--- config.mk ---
export PLATFORM = ihp-sg13g2
export DESIGN_NAME = regfile_mp_mod
export DESIGN_NICKNAME = d
export VERILOG_FILES = /design/src/rtl/regfile_pkg.sv /design/src/rtl/regfile_scoreboard_mod.sv /design/src/rtl/regfile_mp_mod.sv
export SDC_FILE = /design/constraint.sdc
export NUM_CORES = 2
export LEC_CHECK = 0
export BUFFER_PORTS_ARGS = -buffer_cell sg13g2_buf_4
export CAP_MARGIN = 30
export CORE_MARGIN = 24
export CORE_UTILIZATION = 45
export DETAILED_ROUTE_END_ITERATION = 6
export GPL_TIMING_DRIVEN = 0
export PLACE_DENSITY_LB_ADDON = 0.15
export RECOVER_POWER = 25
export SYNTH_ARGS = -nofsm -noshare
export SYNTH_HDL_FRONTEND = slang
export SYNTH_SLANG_ARGS = --single-unit
--- constraint.sdc ---
create_clock -name clk -period 34 [get_ports clk]
set_clock_uncertainty 0.2 [all_clocks]
set_input_delay 1.7 -clock clk [delete_from_list [all_inputs] [get_ports clk]]
set_output_delay 1.7 -clock clk [all_outputs]
set_load 0.05 [all_outputs]
--- src/rtl/regfile_pkg.sv ---
// Shared constants, types and the write-port priority helper for the register file.
package regfile_pkg;

  localparam int DATA_W_DEF = 34;
  localparam int ADDR_W_DEF = 5;

  typedef logic [DATA_W_DEF-1:0] data_t;
  typedef logic [ADDR_W_DEF-1:0] addr_t;

  // Turns the per-port address hits into a one-hot select in which port 1 beats port 0.
  // Both the storage write and the read bypass use it, so they always agree on the winner.
  function automatic logic [1:0] wr_match_sel(input logic hit0, input logic hit1);
    wr_match_sel = {hit1, hit0 & ~hit1};
  endfunction

endpackage

--- src/rtl/regfile_scoreboard_mod.sv ---
// Per-register busy bits with set-over-clear priority, an incrementally kept
// busy count, and the busy lookup for every read port.
module regfile_scoreboard_mod
  import regfile_pkg::*;
#(
  parameter int ADDR_W   = ADDR_W_DEF,
  parameter int NUM_RD   = 2,
  parameter int ZERO_REG = 1,
  parameter int BYPASS   = 1
) (
  input  logic                     clk,
  input  logic                     rst,
  input  logic [NUM_RD*ADDR_W-1:0] rd_addr_i,
  output logic [NUM_RD-1:0]        rd_busy_o,
  input  logic [1:0]               wr_en_i,
  input  logic [2*ADDR_W-1:0]      wr_addr_i,
  input  logic                     busy_set_i,
  input  logic [ADDR_W-1:0]        busy_addr_i,
  output logic [ADDR_W:0]          busy_cnt_o
);

  localparam int DEPTH = 1 << ADDR_W;
  localparam int CNT_W = ADDR_W + 1;

  logic [DEPTH-1:0]  busy_q;
  logic [DEPTH-1:0]  busy_d;
  logic [ADDR_W-1:0] wa0;
  logic [ADDR_W-1:0] wa1;
  logic              set_valid;
  logic              inc;
  logic              dec0;
  logic              dec1;
  logic [CNT_W-1:0]  cnt_q;

  // Next busy vector: writes clear first, then a valid set overrides a clear to the same register.
  // The count delta looks only at real transitions, so re-setting a busy register or clearing
  // an idle one leaves the count alone; port 1 is not counted twice when both ports hit one address.
  always_comb begin
    wa0       = wr_addr_i[0 +: ADDR_W];
    wa1       = wr_addr_i[ADDR_W +: ADDR_W];
    set_valid = busy_set_i && !((ZERO_REG != 0) && (busy_addr_i == '0));
    busy_d    = busy_q;
    if (wr_en_i[0]) busy_d[wa0] = 1'b0;
    if (wr_en_i[1]) busy_d[wa1] = 1'b0;
    if (set_valid)  busy_d[busy_addr_i] = 1'b1;
    inc  = set_valid && !busy_q[busy_addr_i];
    dec0 = wr_en_i[0] && busy_q[wa0] && !(set_valid && (wa0 == busy_addr_i));
    dec1 = wr_en_i[1] && busy_q[wa1] && !(set_valid && (wa1 == busy_addr_i))
           && !(wr_en_i[0] && (wa0 == wa1));
  end

  // Busy bits and the running count, both cleared by reset.
  always_ff @(posedge clk or posedge rst) begin
    if (rst) begin
      busy_q <= '0;
      cnt_q  <= '0;
    end else begin
      busy_q <= busy_d;
      cnt_q  <= cnt_q + {{(CNT_W-1){1'b0}}, inc}
                      - {{(CNT_W-1){1'b0}}, dec0}
                      - {{(CNT_W-1){1'b0}}, dec1};
    end
  end

  // Busy lookup per read port; a write completing this cycle hides the busy bit when bypassing.
  always_comb begin
    rd_busy_o = '0;
    for (int k = 0; k < NUM_RD; k++) begin
      rd_busy_o[k] = busy_q[rd_addr_i[k*ADDR_W +: ADDR_W]]
        && !((BYPASS != 0)
             && ((wr_en_i[0] && (wa0 == rd_addr_i[k*ADDR_W +: ADDR_W]))
              || (wr_en_i[1] && (wa1 == rd_addr_i[k*ADDR_W +: ADDR_W]))));
    end
  end

  assign busy_cnt_o = cnt_q;

endmodule

--- src/rtl/regfile_mp_mod.sv ---
// Multi-port register file: storage with two prioritised write ports, combinational
// reads with optional write bypass and zero register, plus the busy scoreboard.
module regfile_mp_mod
  import regfile_pkg::*;
#(
  parameter int DATA_W   = DATA_W_DEF,
  parameter int ADDR_W   = ADDR_W_DEF,
  parameter int NUM_RD   = 2,
  parameter int ZERO_REG = 1,
  parameter int BYPASS   = 1
) (
  input  logic                     clk,
  input  logic                     rst,
  input  logic [NUM_RD*ADDR_W-1:0] rd_addr_i,
  output logic [NUM_RD*DATA_W-1:0] rd_data_o,
  output logic [NUM_RD-1:0]        rd_busy_o,
  input  logic [1:0]               wr_en_i,
  input  logic [2*ADDR_W-1:0]      wr_addr_i,
  input  logic [2*DATA_W-1:0]      wr_data_i,
  input  logic                     busy_set_i,
  input  logic [ADDR_W-1:0]        busy_addr_i,
  output logic [ADDR_W:0]          busy_cnt_o
);

  localparam int DEPTH = 1 << ADDR_W;

  logic [DATA_W-1:0] regs_q [DEPTH];
  logic [1:0]        wr_eff;
  logic [1:0]        wr_sel  [DEPTH];
  logic [1:0]        byp_sel [NUM_RD];

  // Effective write enables: with a zero register, writes to address 0 vanish entirely.
  always_comb begin
    for (int k = 0; k < 2; k++) begin
      wr_eff[k] = wr_en_i[k]
        && !((ZERO_REG != 0) && (wr_addr_i[k*ADDR_W +: ADDR_W] == '0));
    end
  end

  // Per-register write select, port 1 taking the register when both ports target it.
  always_comb begin
    for (int i = 0; i < DEPTH; i++) begin
      wr_sel[i] = wr_match_sel(wr_eff[0] && (wr_addr_i[0 +: ADDR_W] == ADDR_W'(i)),
                               wr_eff[1] && (wr_addr_i[ADDR_W +: ADDR_W] == ADDR_W'(i)));
    end
  end

  // Storage array; reset clears every register and drops any write in flight.
  always_ff @(posedge clk or posedge rst) begin
    if (rst) begin
      for (int i = 0; i < DEPTH; i++) regs_q[i] <= '0;
    end else begin
      for (int i = 0; i < DEPTH; i++) begin
        if (wr_sel[i][1])      regs_q[i] <= wr_data_i[DATA_W +: DATA_W];
        else if (wr_sel[i][0]) regs_q[i] <= wr_data_i[0 +: DATA_W];
      end
    end
  end

  // Read ports: stored value, overridden by a same-cycle write when bypassing, zero for register 0.
  always_comb begin
    rd_data_o = '0;
    for (int k = 0; k < NUM_RD; k++) begin
      byp_sel[k] = wr_match_sel(
        wr_eff[0] && (wr_addr_i[0 +: ADDR_W] == rd_addr_i[k*ADDR_W +: ADDR_W]),
        wr_eff[1] && (wr_addr_i[ADDR_W +: ADDR_W] == rd_addr_i[k*ADDR_W +: ADDR_W]));
      rd_data_o[k*DATA_W +: DATA_W] = regs_q[rd_addr_i[k*ADDR_W +: ADDR_W]];
      if (BYPASS != 0) begin
        if (byp_sel[k][1])      rd_data_o[k*DATA_W +: DATA_W] = wr_data_i[DATA_W +: DATA_W];
        else if (byp_sel[k][0]) rd_data_o[k*DATA_W +: DATA_W] = wr_data_i[0 +: DATA_W];
      end
      if ((ZERO_REG != 0) && (rd_addr_i[k*ADDR_W +: ADDR_W] == '0)) begin
        rd_data_o[k*DATA_W +: DATA_W] = '0;
      end
    end
  end

  regfile_scoreboard_mod #(
    .ADDR_W  (ADDR_W),
    .NUM_RD  (NUM_RD),
    .ZERO_REG(ZERO_REG),
    .BYPASS  (BYPASS)
  ) u_scoreboard (
    .clk        (clk),
    .rst        (rst),
    .rd_addr_i  (rd_addr_i),
    .rd_busy_o  (rd_busy_o),
    .wr_en_i    (wr_en_i),
    .wr_addr_i  (wr_addr_i),
    .busy_set_i (busy_set_i),
    .busy_addr_i(busy_addr_i),
    .busy_cnt_o (busy_cnt_o)
  );

endmodule
--- ihp-sg13g2_excerpts/config.mk ---
# Some lines of ihp-sg13g2/config.mk
# The design's config.mk overrides what is set with ?=.
export DONT_USE_CELLS += \
sg13g2_lgcp_1 \
sg13g2_sighold \
sg13g2_slgcp_1 \
sg13g2_dfrbp_2
export MIN_ROUTING_LAYER    ?= Metal2
export MAX_ROUTING_LAYER    ?= Metal5
--- ihp-sg13g2_excerpts/tech.lef ---
# Some lines of ihp-sg13g2/lef/sg13g2_tech.lef
LAYER Metal2
  TYPE ROUTING ;
  DIRECTION VERTICAL ;
  PITCH 0.48 ;
  WIDTH 0.20 ;
END Metal2
LAYER Metal3
  TYPE ROUTING ;
  DIRECTION HORIZONTAL ;
  PITCH 0.42 ;
  WIDTH 0.20 ;
END Metal3
LAYER Metal4
  TYPE ROUTING ;
  DIRECTION VERTICAL ;
  PITCH 0.48 ;
  WIDTH 0.20 ;
END Metal4
LAYER Metal5
  TYPE ROUTING ;
  DIRECTION HORIZONTAL ;
  PITCH 0.42 ;
  WIDTH 0.20 ;
END Metal5
# Some lines of ihp-sg13g2/lef/sg13g2_stdcell.lef
SITE CoreSite
  CLASS CORE ;
  SIZE 0.48 BY 3.78 ;
END CoreSite
--- ihp-sg13g2_excerpts/setRC.tcl ---
# Some lines of ihp-sg13g2/setRC.tcl
# kohm/um and pF/um, for estimates until the routed wires are extracted.
set_layer_rc -layer Metal2 -resistance 2.53519E-03 -capacitance 1.69121E-04
set_layer_rc -layer Metal3 -resistance 1.54329E-03 -capacitance 1.82832E-04
set_layer_rc -layer Metal4 -resistance 6.31424E-04 -capacitance 1.66454E-04
set_layer_rc -layer Metal5 -resistance 6.84051E-04 -capacitance 8.57431E-05
set_wire_rc -signal -resistance 2.07259E-03 -capacitance 1.73072E-04
set_wire_rc -clock -resistance 2.48603E-03 -capacitance 1.44812E-04
--- ihp-sg13g2_excerpts/cells.lib ---
/* An excerpt, not the whole library; the values are those that the flow read. It holds, for a
   selection of cell families, the type with the most total area after synthesis. Some cells of the
   worst setup path after synthesis are included. Some of that path's arcs have their delay table,
   with only the index points near the path's slews and loads. Where several tables fit an arc's
   edges, the slowest sets its delay; tables that set no delay on this path are left out. Other
   cells, attributes and tables are omitted. */
/* ihp-sg13g2/lib/sg13g2_stdcell_typ_1p20V_25C.lib */
library (sg13g2_stdcell_typ_1p20V_25C) {
  delay_model : table_lookup;
  capacitive_load_unit (1,pf);
  leakage_power_unit : "1pW";
  time_unit : "1ns";
  voltage_unit : "1V";
  nom_temperature : 25;
  nom_voltage : 1.2;
  operating_conditions (sg13g2_stdcell_typ_1p20V_25C) {
    process : 1;
    temperature : 25;
    voltage : 1.2;
  }
  lu_table_template (TIMING_DELAY_7x7ds1) {
    variable_1 : input_net_transition;
    variable_2 : total_output_net_capacitance;
  }
  cell (sg13g2_a21oi_1) {
    area : 9.072;
    cell_leakage_power : 114.477;
    pin (Y) {
      direction : "output";
      function : "!((A1*A2)+B1)";
      timing () {
        related_pin : "B1";
        timing_sense : negative_unate;
        timing_type : combinational;
        when : "(A1 * !A2)";
        cell_rise (TIMING_DELAY_7x7ds1) {
          index_1 ("0.0186, 0.0966");
          index_2 ("0.001, 0.0234, 0.039");
          values ( \
            "0.0442518, 0.177882, 0.26846", \
            "0.0714742, 0.213119, 0.303945" \
          );
        }
      }
    }
    pin (A1) {
      direction : "input";
      capacitance : 0.00301392;
      rise_capacitance : 0.00298592;
      fall_capacitance : 0.00304192;
    }
    pin (A2) {
      direction : "input";
      capacitance : 0.00304949;
      rise_capacitance : 0.00309582;
      fall_capacitance : 0.00300316;
    }
    pin (B1) {
      direction : "input";
      capacitance : 0.00287829;
      rise_capacitance : 0.0029488;
      fall_capacitance : 0.00280779;
    }
  }
  cell (sg13g2_buf_4) {
    area : 14.5152;
    pin (X) {
      direction : "output";
      function : "A";
      timing () {
        related_pin : "A";
        timing_sense : positive_unate;
        timing_type : combinational;
        cell_rise (TIMING_DELAY_7x7ds1) {
          index_1 ("0.0186, 0.0966");
          index_2 ("0.001, 0.0936");
          values ( \
            "0.0708627, 0.146472", \
            "0.112562, 0.189354" \
          );
        }
      }
    }
    pin (A) {
      direction : "input";
      capacitance : 0.00370215;
      rise_capacitance : 0.0038592;
      fall_capacitance : 0.00354511;
    }
  }
  cell (sg13g2_buf_8) {
    area : 23.5872;
    pin (X) {
      direction : "output";
      function : "A";
      timing () {
        related_pin : "A";
        timing_sense : positive_unate;
        timing_type : combinational;
        cell_rise (TIMING_DELAY_7x7ds1) {
          index_1 ("0.0186, 0.0966");
          index_2 ("0.001, 0.1872");
          values ( \
            "0.0558704, 0.128711", \
            "0.0936785, 0.167695" \
          );
        }
      }
    }
    pin (A) {
      direction : "input";
      capacitance : 0.00856578;
      rise_capacitance : 0.00870885;
      fall_capacitance : 0.00842272;
    }
  }
  cell (sg13g2_dfrbpq_1) {
    area : 48.9888;
    cell_leakage_power : 510.516;
    pin (Q) {
      direction : "output";
      function : "IQ";
    }
    pin (CLK) {
      direction : "input";
      capacitance : 0.00276968;
      rise_capacitance : 0.00296935;
      fall_capacitance : 0.00253673;
    }
    pin (D) {
      direction : "input";
      capacitance : 0.00141962;
      rise_capacitance : 0.00140953;
      fall_capacitance : 0.00142972;
    }
    pin (RESET_B) {
      direction : "input";
      capacitance : 0.00508666;
      rise_capacitance : 0.00509659;
      fall_capacitance : 0.00507838;
    }
    ff (IQ,IQN) {
      clear : "RESET_B'";
      clocked_on : "CLK";
      next_state : "D";
    }
  }
  cell (sg13g2_mux4_1) {
    area : 38.1024;
    cell_leakage_power : 464.975;
    pin (X) {
      direction : "output";
      function : "(A0*(!S0*!S1))+(A1*(S0*!S1))+(A2*(!S0*S1))+(A3*(S0*S1))";
      timing () {
        related_pin : "A2";
        timing_sense : positive_unate;
        timing_type : combinational;
        cell_rise (TIMING_DELAY_7x7ds1) {
          index_1 ("0.0186, 0.0966, 0.174");
          index_2 ("0.001, 0.0234, 0.039");
          values ( \
            "0.14247, 0.223085, 0.268214", \
            "0.176387, 0.257096, 0.302233", \
            "0.204682, 0.286403, 0.331643" \
          );
        }
      }
    }
    pin (A0) {
      direction : "input";
      capacitance : 0.0027824;
      rise_capacitance : 0.00282588;
      fall_capacitance : 0.00273892;
    }
    pin (A1) {
      direction : "input";
      capacitance : 0.00275974;
      rise_capacitance : 0.00280055;
      fall_capacitance : 0.00271894;
    }
    pin (A2) {
      direction : "input";
      capacitance : 0.00278105;
      rise_capacitance : 0.0028228;
      fall_capacitance : 0.0027393;
    }
    pin (A3) {
      direction : "input";
      capacitance : 0.00284281;
      rise_capacitance : 0.00288339;
      fall_capacitance : 0.00280222;
    }
    pin (S0) {
      direction : "input";
      capacitance : 0.00824878;
      rise_capacitance : 0.00983066;
      fall_capacitance : 0.0066669;
    }
    pin (S1) {
      direction : "input";
      capacitance : 0.00501805;
      rise_capacitance : 0.0050733;
      fall_capacitance : 0.0049628;
    }
  }
  cell (sg13g2_nor2_1) {
    area : 7.2576;
    pin (Y) {
      direction : "output";
      function : "!(A+B)";
      timing () {
        related_pin : "B";
        timing_sense : negative_unate;
        timing_type : combinational;
        cell_fall (TIMING_DELAY_7x7ds1) {
          index_1 ("0.0186, 0.0966");
          index_2 ("0.001, 0.0234, 0.039");
          values ( \
            "0.0219387, 0.0737406, 0.108211", \
            "0.0431965, 0.119781, 0.157191" \
          );
        }
      }
    }
    pin (A) {
      direction : "input";
      capacitance : 0.00304068;
      rise_capacitance : 0.00301218;
      fall_capacitance : 0.00306918;
    }
    pin (B) {
      direction : "input";
      capacitance : 0.00291906;
      rise_capacitance : 0.00299277;
      fall_capacitance : 0.00284534;
    }
  }
  cell (sg13g2_o21ai_1) {
    area : 9.072;
    pin (Y) {
      direction : "output";
      function : "!((A1+A2)*B1)";
      timing () {
        related_pin : "A2";
        timing_sense : negative_unate;
        timing_type : combinational;
        cell_rise (TIMING_DELAY_7x7ds1) {
          index_1 ("0.0186, 0.0966");
          index_2 ("0.039, 0.0648, 0.108");
          values ( \
            "0.323736, 0.501108, 0.797254", \
            "0.359716, 0.537206, 0.834034" \
          );
        }
      }
    }
    pin (A1) {
      direction : "input";
      capacitance : 0.00337155;
      rise_capacitance : 0.00346418;
      fall_capacitance : 0.00327892;
    }
    pin (A2) {
      direction : "input";
      capacitance : 0.0033406;
      rise_capacitance : 0.00352754;
      fall_capacitance : 0.00315366;
    }
    pin (B1) {
      direction : "input";
      capacitance : 0.00320963;
      rise_capacitance : 0.00329962;
      fall_capacitance : 0.00311964;
    }
  }
}
# == The excerpt's cells in the synthesized netlist ==
# synth_cells_by_type
cell_type,n,total_area_um2
dfrbpq_1,1092,53495.8
mux4_1,593,22594.7
a21oi_1,1324,12011.3
o21ai_1,1100,9979.2
nor2_1,314,2278.9
buf_4,85,1233.8
buf_8,25,589.7
other types (28),3690,32560.1
total,8223,134743.5

# == Worst setup path after synthesis, arc by arc ==
# No wires, ideal clock.
# synth_launch
path_type,input to output
input_arrival_ns,1.7000
# synth_path_arcs
cell_type,arc,edge_in_out,input_slew_ns,fanout,output_load_pF,cell_delay_ns
buf_4,A -> X,rise -> rise,0.0000,5,0.0227,0.0786
buf_8,A -> X,rise -> rise,0.0391,7,0.0234,0.0746
buf_4,A -> X,rise -> rise,0.0261,10,0.0592,0.1224
buf_2,A -> X,rise -> rise,0.0745,10,0.0983,0.2258
mux4_1,S0 -> X,rise -> rise,0.2082,1,0.0028,0.2039
mux4_1,A2 -> X,rise -> rise,0.0381,1,0.0030,0.1581
nor2_1,B -> Y,rise -> fall,0.0366,1,0.0028,0.0315
a21oi_1,B1 -> Y,fall -> rise,0.0410,1,0.0035,0.0674
o21ai_1,A2 -> Y,rise -> fall,0.0598,1,0.0032,0.0613
o21ai_1,A2 -> Y,fall -> rise,0.0422,1,0.0500,0.4102
# synth_path_end
arrival_time_ns,3.1339
required_ns,32.1000
setup_slack_ns,28.9661

==> results.json <==
{
  "synth.most_common_cell": "a21oi_1",
  "antenna_found_initial": 18,
  "r2r-end": "u_scoreboard.busy_cnt_o[2]",
  "synth_commonest_cells": "a21oi_1 (1324), o21ai_1 (1100), dfrbpq_1 (1092)",
  "drc_errors": 0,
  "worstPathArrival_ns": 6.09,
  "cts_hold_buf": 0,
  "cts_tree": "done",
  "nWellTaps": 0,
  "drtPass1Iterations": 7,
  "track_usage_pct": 22.2,
  "rsz0062_at_grt": "no",
  "hpwl_um": 536000,
  "ioPinCount": 174,
  "instances_no_fill": 9579,
  "synthCells": 8223,
  "syn_area_per_cell_um2": 16.4,
  "clockBufferDepth": 4,
  "r2r_cells": 9,
  "setup_viol": 0,
  "synthesis.area_um2": 135000,
  "synth_top_flop_cell": "dfrbpq_1",
  "ir_drop_v": 0.000878,
  "routed_via_density": 8.46,
  "vias": 81000,
  "end_kind": "output pin",
  "drive_gt1_share_pct": 9.06,
  "power.density_nw_per_um2": 30.3,
  "overflow": 0,
  "fmaxAchievable_ghz": 0.125,
  "r2r_slack_ns": 32.07,
  "crit_chain": "buf_2, buf_8, buf_4, buf_1, buf_4, buf_1, buf_4, buf_1, buf_2, buf_1, a22oi_1, o21ai_1, o21ai_1, o21ai_1, buf_4",
  "yosysTopAreaCell": "dfrbpq_1",
  "place_congestion": 0.664,
  "wl_um": 634000,
  "clk_latency_ns": 0.45,
  "drv_cap": 0,
  "ys_seq_elements": 1092,
  "grt_pass1_vias": 72500,
  "synth_top_area_share_pct": 39.7,
  "clk_pin_slew_worst_paths_ns": 0.02,
  "first_iter_violations": 11600,
  "path_buf_inv": 11,
  "cts.sinks": 1092,
  "ys_seq_area_share_pct": 39.7,
  "yosys_warnings": 1,
  "cp_num_cells": 15,
  "maxSlewHeadroom_pct": 65.2,
  "p_leak_nw": 9990,
  "die_x_um": 595,
  "cp.required_ns": 32.10,
  "critPathKind": "in -> out",
  "slew_violations": 0,
  "core_area_um2": 298000,
  "synth_fp_nets": 8321,
  "grt_max_degree": 17,
  "htree_levels": 5,
  "status": "finished, violations left",
  "crit_slowest_cell": "buf_1",
  "crit_path_max_incr_delay_ns": 0.62,
  "post_drt_wl_per_cell_um": 66.2,
  "rows": 144,
  "start_util_pct": 45.2,
  "cts_buffers": 186,
  "critical_path.max_fanout": 8,
  "post_cts_resized": 0,
  "finalHoldViolations": 0,
  "critPathLaunch": "rd_addr_i[1]",
  "tightest_slew_ns": 0.874,
  "postCtsSetupBuffers": 0,
  "period_needed_ns": 7.99,
  "nFillCells": 16900,
  "final_nets": 9667,
  "cp-start-kind": "input port",
  "synth.distinct_cells": 35,
  "hp-class": "reg -> reg",
  "ant_nets": 0,
  "die_h_um": 595,
  "worstReg2RegStart": "u_scoreboard.busy_q[23]",
  "cts_root_buffer": "buf_16",
  "synthTopCellsByArea": "dfrbpq_1 (40%), mux4_1 (17%), a21oi_1 (8.9%)",
  "finalCritPeriodShare_pct": 23.5,
  "syn_to_final_growth_pct": 13.3,
  "endpoint": "rd_data_o[16]",
  "die-area_um2": 354000,
  "drv_fanout": 1,
  "dp.cells": 9381,
  "io_buffers": 82,
  "grt_pass1_wl_um": 807000,
  "violations": "max-fanout violations",
  "setup_tns_ns": 0,
  "cp_top_family": "buffers and inverters"
}
-- cell type report --
cell class	instances	area, um^2	area share, %
Multi-Input combinational cell	5961	70900	46.4
Sequential cell	1092	53500	35.0
Buffer	1103	9990	6.54
Timing Repair Buffer	1158	9090	5.95
Clock buffer	195	8850	5.79
Inverter	67	367	0.240
Clock inverter	1	10.9	0.00713
Antenna cell	2	10.9	0.00713
-- per-stage QoR --
stage / total power, mW / util (%) / setup WS, ns / instance area, um^2 / hold WS (ns)
after global routing: 4.70 / 51.3 / 26.20 / 153000 / 0.0838
final: 4.63 / 51.3 / 26.01 / 153000 / 0.0700
after floorplan: 3.05 / - / 13.62 / 135000 / 0.118
after CTS: 4.56 / 51.3 / 26.28 / 153000 / 0.0788
after global placement: 3.44 / 45.6 / 2.79 / 136000 / 0.0721
after detailed placement: 3.29 / 48.3 / 26.28 / 144000 / 0.0731
-- placed cells by master (no fill, tap or decap), types with 29 or more instances in the layout --
master    instances
nor2b_1         915
nand2_1        1037
nand3_1          40
mux2_1          165
buf_2           469
nand2b_1        114
a21oi_1        1324
a22oi_1          78
o21ai_1        1100
nor2_1          314
buf_16          198
inv_1            66
buf_1          1596
buf_8            33
mux4_1          593
and2_1          175
dfrbpq_1       1092
buf_4           159
xor2_1           29
-- where the power goes --
part	internal, mW	total [mW]	switching [mW]
sequential	2.15	2.32	0.169
clock	0.836	1.30	0.456
combinational	0.470	1.01	0.543
total	3.45	4.63	1.17
-- state kept, by name, indices dropped and copies added, names as in the netlist --
signal	count
u_scoreboard.busy_q	32
u_scoreboard.busy_cnt_o	6
regs_q	1054
-- metal layers --
metal / share of wire (%) / GRT usage, % / wire length, um / vias to the layer above
Metal1: - / - / - / 32900
Metal2: 34 / 42.6 / 219000 / 38700
Metal3: 44 / 36.6 / 280000 / 8085
Metal4: 16 / 7.76 / 104000 / 1329
Metal5: 4.9 / 2.92 / 31000 / -
-- worst reg2reg max path: cells and delay by family (launching register included) --
kind / cells / stage delay [ns]
and+or+nand+nor: 6 / 0.99
buffers and inverters: 1 / 0.13
muxes: 1 / 0.21
DFF: 1 / 0.16
xor gates and xnor gates: 1 / 0.12
-- logic make-up after synthesis --
logic type                after synthesis  share of synthesized area (%)
AOI/OAI and AO/OA                    2506                           17.0
buffers and inverters                1170                           7.69
DFF                                  1092                           39.7
xor gates and xnor gates               42                          0.452
and+or+nand+nor                      2655                           16.2
muxes                                 758                           19.0
-- worst min-delay path by stage --
stage | endpoint | from | slack (ns) | depth (start not counted)
after floorplan | regs_q[408] | regs_q[408] | 0.12 | 2
after global placement | u_scoreboard.busy_cnt_o[5] | u_scoreboard.busy_cnt_o[5] | 0.07 | 1
after detailed placement | u_scoreboard.busy_cnt_o[5] | u_scoreboard.busy_cnt_o[5] | 0.07 | 1
after CTS | u_scoreboard.busy_cnt_o[5] | u_scoreboard.busy_cnt_o[5] | 0.08 | 1
after global routing | u_scoreboard.busy_cnt_o[5] | u_scoreboard.busy_cnt_o[5] | 0.08 | 1
final | u_scoreboard.busy_cnt_o[5] | u_scoreboard.busy_cnt_o[5] | 0.07 | 1
Power figures use the tool's default switching activity.
